<file path="src/rtl/tx_frame_ctrl.sv">
// Transmit frame controller: one-deep holding buffer, 11-bit UART frame builder,
// and load/shift-enable strobe generation for the downstream PISO shift register.
module tx_frame_ctrl #(
  parameter int CNT_W = 16
) (
  input  logic             Clk,
  input  logic             Rst,
  input  logic             wr,
  input  logic [7:0]       din,
  input  logic             eight,
  input  logic             pen,
  input  logic             ohel,
  input  logic [CNT_W-1:0] baud_k,
  input  logic             clr_ovr,
  output logic             ld,
  output logic             sh_en,
  output logic [10:0]      frame_out,
  output logic             ser_fill,
  output logic             tx_rdy,
  output logic             tx_done,
  output logic             busy,
  output logic             ovr
);

  // state | meaning
  // INIT  | first cycle out of reset, load all-ones so the line idles at mark
  // IDLE  | waiting for the holding buffer to fill
  // LOAD  | one-cycle load of the built frame, buffer released
  // SHIFT | 11 bit periods of k cycles, one sh_en per period
  typedef enum logic [1:0] {INIT, IDLE, LOAD, SHIFT} state_t;

  state_t           state, state_nxt;
  logic [CNT_W-1:0] timer;
  logic [CNT_W-1:0] k_m1;
  logic [3:0]       bitcnt;
  logic [7:0]       hold;
  logic [10:0]      frame_q;
  logic [10:0]      frame_new;
  logic             par;
  logic             tc;

  assign ser_fill = 1'b1;

  always_comb begin
    k_m1      = (baud_k == '0) ? '0 : baud_k - CNT_W'(1);
    tc        = (timer == k_m1);
    par       = 1'b1;
    if (pen) par = (eight ? ^hold : ^hold[6:0]) ^ ohel;
    frame_new = eight ? {1'b1, par, hold, 1'b0}
                      : {2'b11, par, hold[6:0], 1'b0};
  end

  always_ff @(posedge Clk or posedge Rst) begin
    if (Rst) state <= INIT;
    else     state <= state_nxt;
  end

  always_comb begin
    state_nxt = state;
    ld        = 1'b0;
    sh_en     = 1'b0;
    tx_done   = 1'b0;
    busy      = 1'b0;
    frame_out = frame_q;
    case (state)
      INIT: begin
        // INIT is also the reset state; keep ld quiet while reset is held
        ld        = ~Rst;
        frame_out = 11'h7FF;
        state_nxt = IDLE;
      end
      IDLE: begin
        if (!tx_rdy) state_nxt = LOAD;
      end
      LOAD: begin
        ld        = 1'b1;
        busy      = 1'b1;
        frame_out = frame_new;
        state_nxt = SHIFT;
      end
      SHIFT: begin
        busy = 1'b1;
        if (tc) begin
          sh_en = 1'b1;
          if (bitcnt == 4'd10) begin
            tx_done   = 1'b1;
            state_nxt = IDLE;
          end
        end
      end
      default: state_nxt = INIT;
    endcase
  end

  always_ff @(posedge Clk or posedge Rst) begin
    if (Rst) begin
      timer   <= '0;
      bitcnt  <= '0;
      frame_q <= 11'h7FF;
    end else begin
      frame_q <= frame_out;
      if (state == LOAD) begin
        timer  <= '0;
        bitcnt <= '0;
      end else if (state == SHIFT) begin
        if (tc) begin
          timer  <= '0;
          bitcnt <= bitcnt + 4'd1;
        end else begin
          timer <= timer + CNT_W'(1);
        end
      end
    end
  end

  // LOAD always sees tx_rdy=0, so a write there falls into the overrun branch
  always_ff @(posedge Clk or posedge Rst) begin
    if (Rst) begin
      hold   <= '0;
      tx_rdy <= 1'b1;
      ovr    <= 1'b0;
    end else begin
      if (wr && tx_rdy) begin
        hold   <= din;
        tx_rdy <= 1'b0;
      end else if (state == LOAD) begin
        tx_rdy <= 1'b1;
      end
      if (wr && !tx_rdy)  ovr <= 1'b1;
      else if (clr_ovr)   ovr <= 1'b0;
    end
  end

endmodule

</file>
<file path="config.mk">
export PLATFORM = ihp-sg13g2
export DESIGN_NAME = tx_frame_ctrl
export DESIGN_NICKNAME = d
export VERILOG_FILES = /design/src/rtl/tx_frame_ctrl.sv
export SDC_FILE = /design/constraint.sdc
export NUM_CORES = 1
export LEC_CHECK = 0
export ABC_AREA = 1
export BUFFER_PORTS_ARGS = -buffer_cell sg13g2_buf_2
export CORE_MARGIN = 24
export CORE_UTILIZATION = 40
export DETAILED_ROUTE_END_ITERATION = 8
export SETUP_SLACK_MARGIN = 0.15
export SYNTH_ARGS = -nofsm -noshare
export SYNTH_HDL_FRONTEND = slang
export SYNTH_SLANG_ARGS = --single-unit
</file>
<file path="constraint.sdc">
create_clock -name Clk -period 1.6 [get_ports Clk]
set_input_delay 0.16 -clock Clk [delete_from_list [all_inputs] [get_ports Clk]]
set_output_delay 0.16 -clock Clk [all_outputs]
set_load 0.005 [all_outputs]
</file>
==> metrics.yaml, run 1 <==
min_period_over_period: 1.243
clkTransAtPathRegs_ps: 40
cts.sinks: 43
drtIter0Drc: 103
grt_max_degree: 9
ys_ff_latch: 43
postSynthNetCount: 378
dp_slack_ps: -466.0
htreeDepth: 3
ys_top_cells_by_area: "dfrbpq_1, nand2_1, xnor2_1"
taps: 0
fp.dieH_um: 157.1
fin_skew_ps: 4.305
hp-class: "input port to register"
setup_ws_ps: -389.4
port_buffers: 47
setup_viol: 23
routed-via-count: 2383
mappedNetlistArea_sq_mm: 0.004759
violations: "setup timing"
min_period_ps: 1989
layout.nets: 501
wl_metal3_um: 4096
p_per_area_mw_per_mm2: 410.3
grt_pass1_wl_um: 14140
endpoint_kind: "output port"
reg2reg_slack_ps: 20
n_fill_cell: 695
worstSkewPairLatency_ps: 230
drtPass1Iterations: 4
cts_tree: "built"
numCtsBuffers: 9
yosysSeqAreaShare: 0.4426
syn2layout_area_growth_pct: 27.56
grtUsageTotal: 0.05080
hold_depth: 2
r2r_end: "timer[0]$_DFFE_PP0P_"
tightest_slew_ps: 221.6
seqCellArea_sq_mm: 0.002108
hold_viol: 0
fp-row-count: 28
dieArea_sq_mm: 0.02467
antenna_cells: 0
syn_area_per_cell_sq_um: 13.72
synth_top_area_frac: 0.4426
clock.fmax_mhz: 502.7
p_leak_nw: 367.6
metal4_length_um: 90
timing.critical_path.from_type: "input port"
drive_above_1_share: 0.2474
fanout_violations: 0
via_per_inst: 5.038
relSlewSlack: 0.9116
yosys.cell_types.count: 28
start_util: 0.4127
hold_end: "ovr$_DFFE_PP0P_"
clockBufferDepth: 2
placed_area_sq_mm: 0.005559
wl_metal2_um: 4752
grt_pass1_vias: 2457
drtAntennaViolNets: 0
cts-root-buf: "buf_4"
gp_congestion: 0.4993
wl_um: 8938
postCtsHoldBufs: 0
yosysTopAreaCell: "dfrbpq_1"
synthCells: 347
outcome: "complete, but fails checks"
rsz0062_at_grt: "true"
grt.overflow.total: 0
dpl.hpwl_um: 7105
required_ps: 1440
slew_violations: 0
yosysWarnings: 1
final_area_sq_mm: 0.006071
drv_cap: 0
multiInputGateArea_sq_mm: 0.002308
die_w_um: 157.1
r2r_start: "timer[3]$_DFFE_PP0P_"
min_from: "clr_ovr"
wl_per_cell_um: 18.90
ir_drop_mv: 3.552
critical_path_class: "input port to output port"
antenna_found_initial: 0
critPathArrivalTime_ps: 1830
ios: 49
crit_path_start: "baud_k[0]"
rr_worst_depth: 16
core_sq_mm: 0.01153
critPathMaxFanout: 3
route.detailed.drc: 0
==> layout make-up <==
class	count	area share
sequential	43	0.3473
clock inverter	5	0.004483
timing repair buffer	120	0.1922
clock buffer	9	0.02152
multi-input combinational	237	0.3802
tie	1	0.001195
inverter	58	0.05320
==> timing repair <==
action,CTS,global route
hold endpoints to repair,0,0
setup buffers,11,6
pin swaps,7,18
resized for setup,15,22
setup endpoints to repair,23,30
==> cells in the final DEF (no fill, tap or decap) <==
| master | instances |
|---|---|
| dfrbpq_2 | 1 |
| nor2_2 | 23 |
| nand2_1 | 63 |
| nand2_2 | 16 |
| buf_16 | 4 |
| a22oi_1 | 7 |
| and2_1 | 1 |
| inv_4 | 1 |
| tiehi | 1 |
| a21oi_2 | 2 |
| nand2b_1 | 4 |
| nor3_2 | 5 |
| nor3_1 | 8 |
| buf_2 | 49 |
| buf_1 | 62 |
| nor2_1 | 21 |
| o21ai_1 | 9 |
| nand3_1 | 28 |
| xnor2_1 | 26 |
| buf_8 | 2 |
| mux2_1 | 1 |
| xor2_1 | 4 |
| inv_1 | 61 |
| nand4_1 | 2 |
| a21oi_1 | 14 |
| nor2b_1 | 1 |
| dfrbpq_1 | 42 |
| or2_1 | 1 |
| buf_4 | 12 |
| nor2b_2 | 1 |
| inv_2 | 1 |
==> power breakdown <==
part | switching (mW) | internal (mW)
Sequential | 0.0482 | 1.58
Combinational | 0.208 | 0.200
Clock | 0.239 | 0.216
==> synthesized netlist by cell type <==
library cell and n:
buf_1 4, a22oi_1 7, a21oi_1 16, buf_16 1, nand4_1 2, inv_1 57
nor2b_1 1, xor2_1 4, nand3_1 28, nor3_1 11, nor3_2 2, buf_4 1
buf_8 1, nor2_1 31, nand2b_1 4, inv_4 1, xnor2_1 26, mux2_1 1
or2_1 1, and2_1 1, o21ai_1 9, nand2_2 6, dfrbpq_1 43, nor2_2 13
nand2_1 73, buf_2 1, tiehi 1, nor2b_2 1
==> metal layers <==
metal   share of wire  GRT usage  vias to the layer above
Metal5              0          0                        -
Metal4          0.010          0                        0
Metal3           0.46    0.08526                       22
Metal2           0.53     0.1219                     1003
Metal1              -          -                     1358
==> worst max-delay path, cell delays in order <==
cell,delay [ps]
buf_16,60
nor2_2,60
nand3_1,80
buf_4,90
nor3_2,80
buf_2,110
nand2_2,50
nor2_2,70
buf_1,70
buf_1,70
nand2_1,60
nand2_1,50
nand2_1,50
nand2_1,40
nand2_1,50
nor2_1,60
nand2_1,120
nor3_2,130
nand2_2,70
nor2_2,70
nand2_2,80
nor2_2,80
buf_2,90
==> per-stage QoR <==
| stage | power [mW] | hold WS, ps | utilization | TNS, ps | cells |
|---|---|---|---|---|---|
| detailed placement | 2.031 | 263.3 | 0.4821 | -8870 | 442 |
| CTS | 2.501 | 58.57 | 0.5112 | -6179 | 467 |
| finish | 2.491 | 67.45 | 0.5264 | -8533 | 473 |
| global placement | 2.018 | 262.3 | 0.4821 | -8135 | 442 |
| global route | 2.616 | 40.21 | 0.5264 | -11540 | 473 |
| floorplan | 1.910 | 240.9 | - | -2699 | 347 |
==> how the worst max path moves through the flow <==
stage | to | slack [ps] | cells past startpoint
2_1_floorplan | timer[8]$_DFFE_PP0P_ | -170 | 20
3_3_place_gp | sh_en | -420 | 16
3_5_place_dp | tx_done | -470 | 16
4_1_cts | tx_done | -360 | 17
5_1_grt | tx_done | -560 | 23
6_report | tx_done | -390 | 23
==> flip-flops by register name (all words and copies together), names as in the netlist <==
| register | cells |
|---|---|
| timer | 16 |
| frame_q | 11 |
| hold | 8 |
| bitcnt | 4 |
| state | 2 |
| ovr | 1 |
| tx_rdy | 1 |
==> logic make-up (layout without fill, tap and decap cells) <==
group	count (synthesis)	count (layout)	synth area share
AO/OA/AOI/OAI	32	32	0.06362
AND/OR/NAND/NOR	174	174	0.3039
buffers and inverters	66	192	0.09303
multiplexers	1	1	0.003813
other	1	1	0.001525
XOR/XNOR	30	30	0.09150
flip-flops	43	43	0.4426
No activity file was read; power rests on OpenSTA's default activity.
==> run 2, diff against run 1 <==
--- a/config.mk
+++ b/config.mk
@@ -6,8 +6,8 @@
 export NUM_CORES = 1
 export LEC_CHECK = 0
 export ABC_AREA = 1
-export BUFFER_PORTS_ARGS = -buffer_cell sg13g2_buf_2
-export CORE_MARGIN = 24
+export BUFFER_PORTS_ARGS = -buffer_cell sg13g2_buf_4
+export CORE_ASPECT_RATIO = 1.1
 export CORE_UTILIZATION = 40
 export DETAILED_ROUTE_END_ITERATION = 8
 export SETUP_SLACK_MARGIN = 0.15
==> metrics.yaml, run 2 (synthesis results as in run 1) <==
outcome: "complete, but fails checks"
violations: "setup timing"
drv_cap: 0
wl_metal2_um: 4811
grt_pass1_vias: 2504
start_util: 0.4187
syn2layout_area_growth_pct: 32.14
antenna_found_initial: 0
fp-row-count: 29
fin_skew_ps: 4.550
dp_slack_ps: -300.4
relSlewSlack: 0.9081
required_ps: 1440
wl_um: 8728
placed_area_sq_mm: 0.005788
r2r_end: "timer[14]$_DFFE_PP0P_"
antenna_cells: 0
drtPass1Iterations: 4
grt_max_degree: 9
numCtsBuffers: 9
reg_top3: "timer x16, frame_q x11, hold x8"
wl_metal3_um: 3823
route.detailed.drc: 0
dpl.hpwl_um: 7013
rr_worst_depth: 11
hold_depth: 2
gp_congestion: 0.5157
via_per_inst: 5.098
cts-root-buf: "buf_4"
critPathMaxFanout: 3
top_layer_used: "Metal4"
critPathArrivalTime_ps: 1730
critical_path_class: "input port to output port"
dieArea_sq_mm: 0.02077
htreeDepth: 3
p_leak_nw: 352.8
taps: 0
fanout_violations: 0
drive_above_1_share: 0.2532
regMostFlops: "timer"
clock.fmax_mhz: 528.4
finish.utilization: 0.5533
rsz0062_at_grt: "true"
reg2reg_slack_ps: 160
p_per_area_mw_per_mm2: 397.7
grt.overflow.total: 0
r2r_start: "state[1]$_DFFE_PP0P_"
clockBufferDepth: 2
endpoint_kind: "output port"
slew_violations: 0
fp.dieH_um: 149.4
setup_viol: 23
drtIter0Drc: 134
port_buffers: 47
largest_register_ff_count: 16
cts.sinks: 43
routed-via-count: 2396
metal4_length_um: 94
ios: 49
grtUsageTotal: 0.06138
timing.critical_path.from_type: "input port"
cts_tree: "built"
drtAntennaViolNets: 0
min_period_over_period: 1.183
ir_drop_mv: 7.568
min_from: "clr_ovr"
final_area_sq_mm: 0.006289
hold_slack_ps: 77.79
hp-class: "input port to register"
core_sq_mm: 0.01137
tightest_slew_ps: 230.5
layout_common_cells: "inv_1, buf_1, nand2_1, buf_4, dfrbpq_1"
layout.nets: 498
final_common_cell: "inv_1"
clkTransAtPathRegs_ps: 40
grt_pass1_wl_um: 14420
hold_viol: 0
min_period_ps: 1893
fin_setup_tns_ps: -3505
worstSkewPairLatency_ps: 230
die_w_um: 139
hold_end: "ovr$_DFFE_PP0P_"
setup_ws_ps: -292.7
wl_per_cell_um: 18.57
## run 2: cell count changes in the layout (fill, tap and decap cells not counted), sizes merged
cell / before / now
buf: 129 / 126
## run 2: repair_timing
| action | 4_1_cts | 5_1_grt |
|---|---|---|
| setup buffers | 6 | 6 |
| endpoints found under the setup margin | 26 | 25 |
| resized for setup | 12 | 30 |
| hold buffers | 0 | 0 |
| pin swaps | 4 | 10 |
## run 2: area by class of cell
| cell class | instances | area [sq um] |
|---|---|---|
| Timing Repair Buffer | 117 | 1372 |
| Fill cell | 654 | 5077 |
| Clock buffer | 9 | 130.6 |
| Clock inverter | 5 | 27.22 |
| Tie cell | 1 | 7.258 |
| Inverter | 58 | 321.1 |
| Sequential cell | 43 | 2108 |
| Multi-Input combinational cell | 237 | 2322 |
## run 2: worst max-delay path by stage
stage / start / end / depth (start not counted)
after floorplan: baud_k[1] / timer[8]$_DFFE_PP0P_ / 20
after global placement: baud_k[1] / sh_en / 15
after detailed placement: baud_k[1] / tx_done / 17
after CTS: baud_k[1] / tx_done / 16
after global routing: baud_k[1] / tx_done / 22
final: baud_k[1] / tx_done / 19
## run 2: through the flow
step	total power [mW]	cells
after floorplan	1.910	347
after global placement	2.030	444
after detailed placement	2.042	444
after CTS	2.505	464
after global routing	2.625	470
final	2.501	470
## run 2: layer usage
metal   track usage  vias up
Metal2       0.1595     1019
Metal3      0.09473       21
Metal1            -     1356
Metal4            0        0
Metal5            0        -
## run 2: power by group
| part | total, mW | switching, mW | internal (mW) |
|---|---|---|---|
| Sequential | 1.63 | 0.0546 | 1.58 |
| Combinational | 0.414 | 0.201 | 0.213 |
| Clock | 0.453 | 0.237 | 0.216 |
## run 2: critical path, cell delays in order
cell and delay (ps):
buf_16 60, nor2_2 60, nand3_1 110, nor3_2 120
buf_1 100, nand2_2 60, nor2_2 70, nand2_2 90
buf_2 110, nand2_2 30, xnor2_1 70, nor2_1 70
nand3_1 150, nor3_2 120, nand2_2 70, nor2_2 70
nand2_2 60, nor2_2 60, buf_4 100
==> run 3, diff against run 2 <==
--- a/config.mk
+++ b/config.mk
@@ -11,6 +11,7 @@
 export CORE_UTILIZATION = 40
 export DETAILED_ROUTE_END_ITERATION = 8
 export SETUP_SLACK_MARGIN = 0.15
+export SKIP_LAST_GASP = 1
 export SYNTH_ARGS = -nofsm -noshare
 export SYNTH_HDL_FRONTEND = slang
 export SYNTH_SLANG_ARGS = --single-unit
==> metrics.yaml, run 3 (synthesis results as in run 1) <==
path_delay_family: "simple AND/OR/NAND/NOR gates"
p_per_area_mw_per_mm2: 398.1
cts-root-buf: "buf_4"
fp-row-count: 29
dpl.hpwl_um: 7013
n_fill_cell: 656
route.detailed.drc: 0
ir_drop_mv: 7.568
dieArea_sq_mm: 0.02077
grtUsageTotal: 0.06138
htreeDepth: 3
numPlacedInstances: 444
layout.nets: 498
fin_total_pwr_mw: 2.500
clockBufferDepth: 2
reg_top3: "timer x16, frame_q x11, hold x8"
drtIter0Drc: 130
drtPass1Iterations: 4
wl_metal2_um: 4810
cts_tree: "built"
required_ps: 1440
relSlewSlack: 0.9081
antenna_found_initial: 0
taps: 0
crit_top_cell: "nand2_2"
grt_max_degree: 9
wl_um: 8723
timing.critical_path.from_type: "input port"
min_period_over_period: 1.183
fanout_violations: 0
endpoint_kind: "output port"
largest_register_ff_count: 16
ios: 49
syn2layout_area_growth_pct: 31.95
critPathMaxFanout: 3
wl_per_cell_um: 18.56
crit_buf_inv: 4
worstSkewPairLatency_ps: 230
routed-via-count: 2396
min_period_ps: 1893
wl_metal3_um: 3818
final_common_cell: "inv_1"
die_w_um: 139
violations: "setup timing"
antenna_cells: 0
hold_viol: 0
via_per_inst: 5.098
critical_path_class: "input port to output port"
layout_common_cells: "inv_1, buf_1, nand2_1, buf_4, dfrbpq_1"
grt_pass1_vias: 2504
critPathArrivalTime_ps: 1730
path_cells: "buf_16 -> nor2_2 -> nand3_1 -> nor3_2 -> buf_1 -> nand2_2 -> nor2_2 -> nand2_2 -> buf_2 -> nand2_2 -> xnor2_1 -> nor2_1 -> nand3_1 -> nor3_2 -> nand2_2 -> nor2_2 -> nand2_2 -> nor2_2 -> buf_4"
fin_skew_ps: 4.550
cts.sinks: 43
rsz0062_at_grt: "true"
core_sq_mm: 0.01137
grt.overflow.total: 0
start_util: 0.4187
dp_slack_ps: -300.4
grt_pass1_wl_um: 14420
final_cell_count_no_fill: 470
setup_viol: 23
max_stage_delay_ps: 150
tightest_slew_ps: 230.5
postCtsHoldBufs: 0
hp-class: "input port to register"
hold_slack_ps: 77.79
outcome: "complete, but fails checks"
setup_ws_ps: -292.7
clkTransAtPathRegs_ps: 40
drtAntennaViolNets: 0
port_buffers: 47
clock.fmax_mhz: 528.4
fp.dieH_um: 149.4
drive_above_1_share: 0.2532
p_leak_nw: 352.9
numCtsBuffers: 9
metal4_length_um: 94
slew_violations: 0
drv_cap: 0
gp_congestion: 0.5157
slowest_stage: "nand3_1"
regMostFlops: "timer"
-- run 3: cell types whose count changed in the layout (fill, tap and decap cells not counted) --
cell,before,now
buf_8,5,4
buf_4,53,54
-- run 3: final cells by class --
type | instances | area, sq um | share of cell area
inverter | 58 | 321.1 | 0.05114
clock inverter | 5 | 27.22 | 0.004334
multi-input combinational | 237 | 2322 | 0.3698
clock buffer | 9 | 130.6 | 0.02080
sequential | 43 | 2108 | 0.3357
tie | 1 | 7.258 | 0.001156
timing repair buffer | 117 | 1363 | 0.2170
-- run 3: where the power goes --
group | switching (mW) | internal, mW
clock network | 0.237 | 0.216
logic | 0.201 | 0.212
registers | 0.0546 | 1.58
-- run 3: per-layer routing --
metal | global-route usage | part of all wire | vias up
Metal3 | 0.09473 | 0.44 | 21
Metal4 | 0 | 0.011 | 0
Metal2 | 0.1595 | 0.55 | 1019
Metal5 | 0 | 0 | -
Metal1 | - | - | 1356
-- run 3: final timing paths --
path                                  startpoint                     to  slack [ps]  cells after the start
min                                      clr_ovr        ovr$_DFFE_PP0P_          80                      2
max                                    baud_k[1]                tx_done        -290                     19
min reg2reg                frame_q[10]$_DFF_PP1_  frame_q[10]$_DFF_PP1_         280                      2
min in group asynchronous                    Rst   timer[6]$_DFFE_PP0P_         250                      2
max in group asynchronous                    Rst   frame_q[4]$_DFF_PP1_         870                      4
max reg2reg                 state[1]$_DFFE_PP0P_  timer[14]$_DFFE_PP0P_         160                     11
-- run 3: repair_timing --
action | CTS | global route
resized for setup | 12 | 29
setup buffers | 6 | 6
pin swaps | 4 | 10
cloned | 0 | 0
endpoints found under the setup margin | 26 | 25
-- run 3: worst register-to-register path, stage by stage, from the launching register on --
cell      delay, ps
dfrbpq_1        220
inv_1           120
nor3_1          120
nand3_1         130
nor2_1          120
inv_1            50
nor2_1          100
inv_1            70
nor3_1          120
buf_1           120
xnor2_1         110
nor2_2           50
-- run 3: metrics by stage --
| stage | TNS [ps] | utilization | cell area, sq um |
|---|---|---|---|
| after floorplan | -2699 | - | 4763 |
| after global placement | -5287 | 0.5093 | 5788 |
| after detailed placement | -5781 | 0.5093 | 5788 |
| after CTS | -1598 | 0.5332 | 6060 |
| after global routing | -7886 | 0.5525 | 6280 |
| final | -3505 | 0.5525 | 6280 |
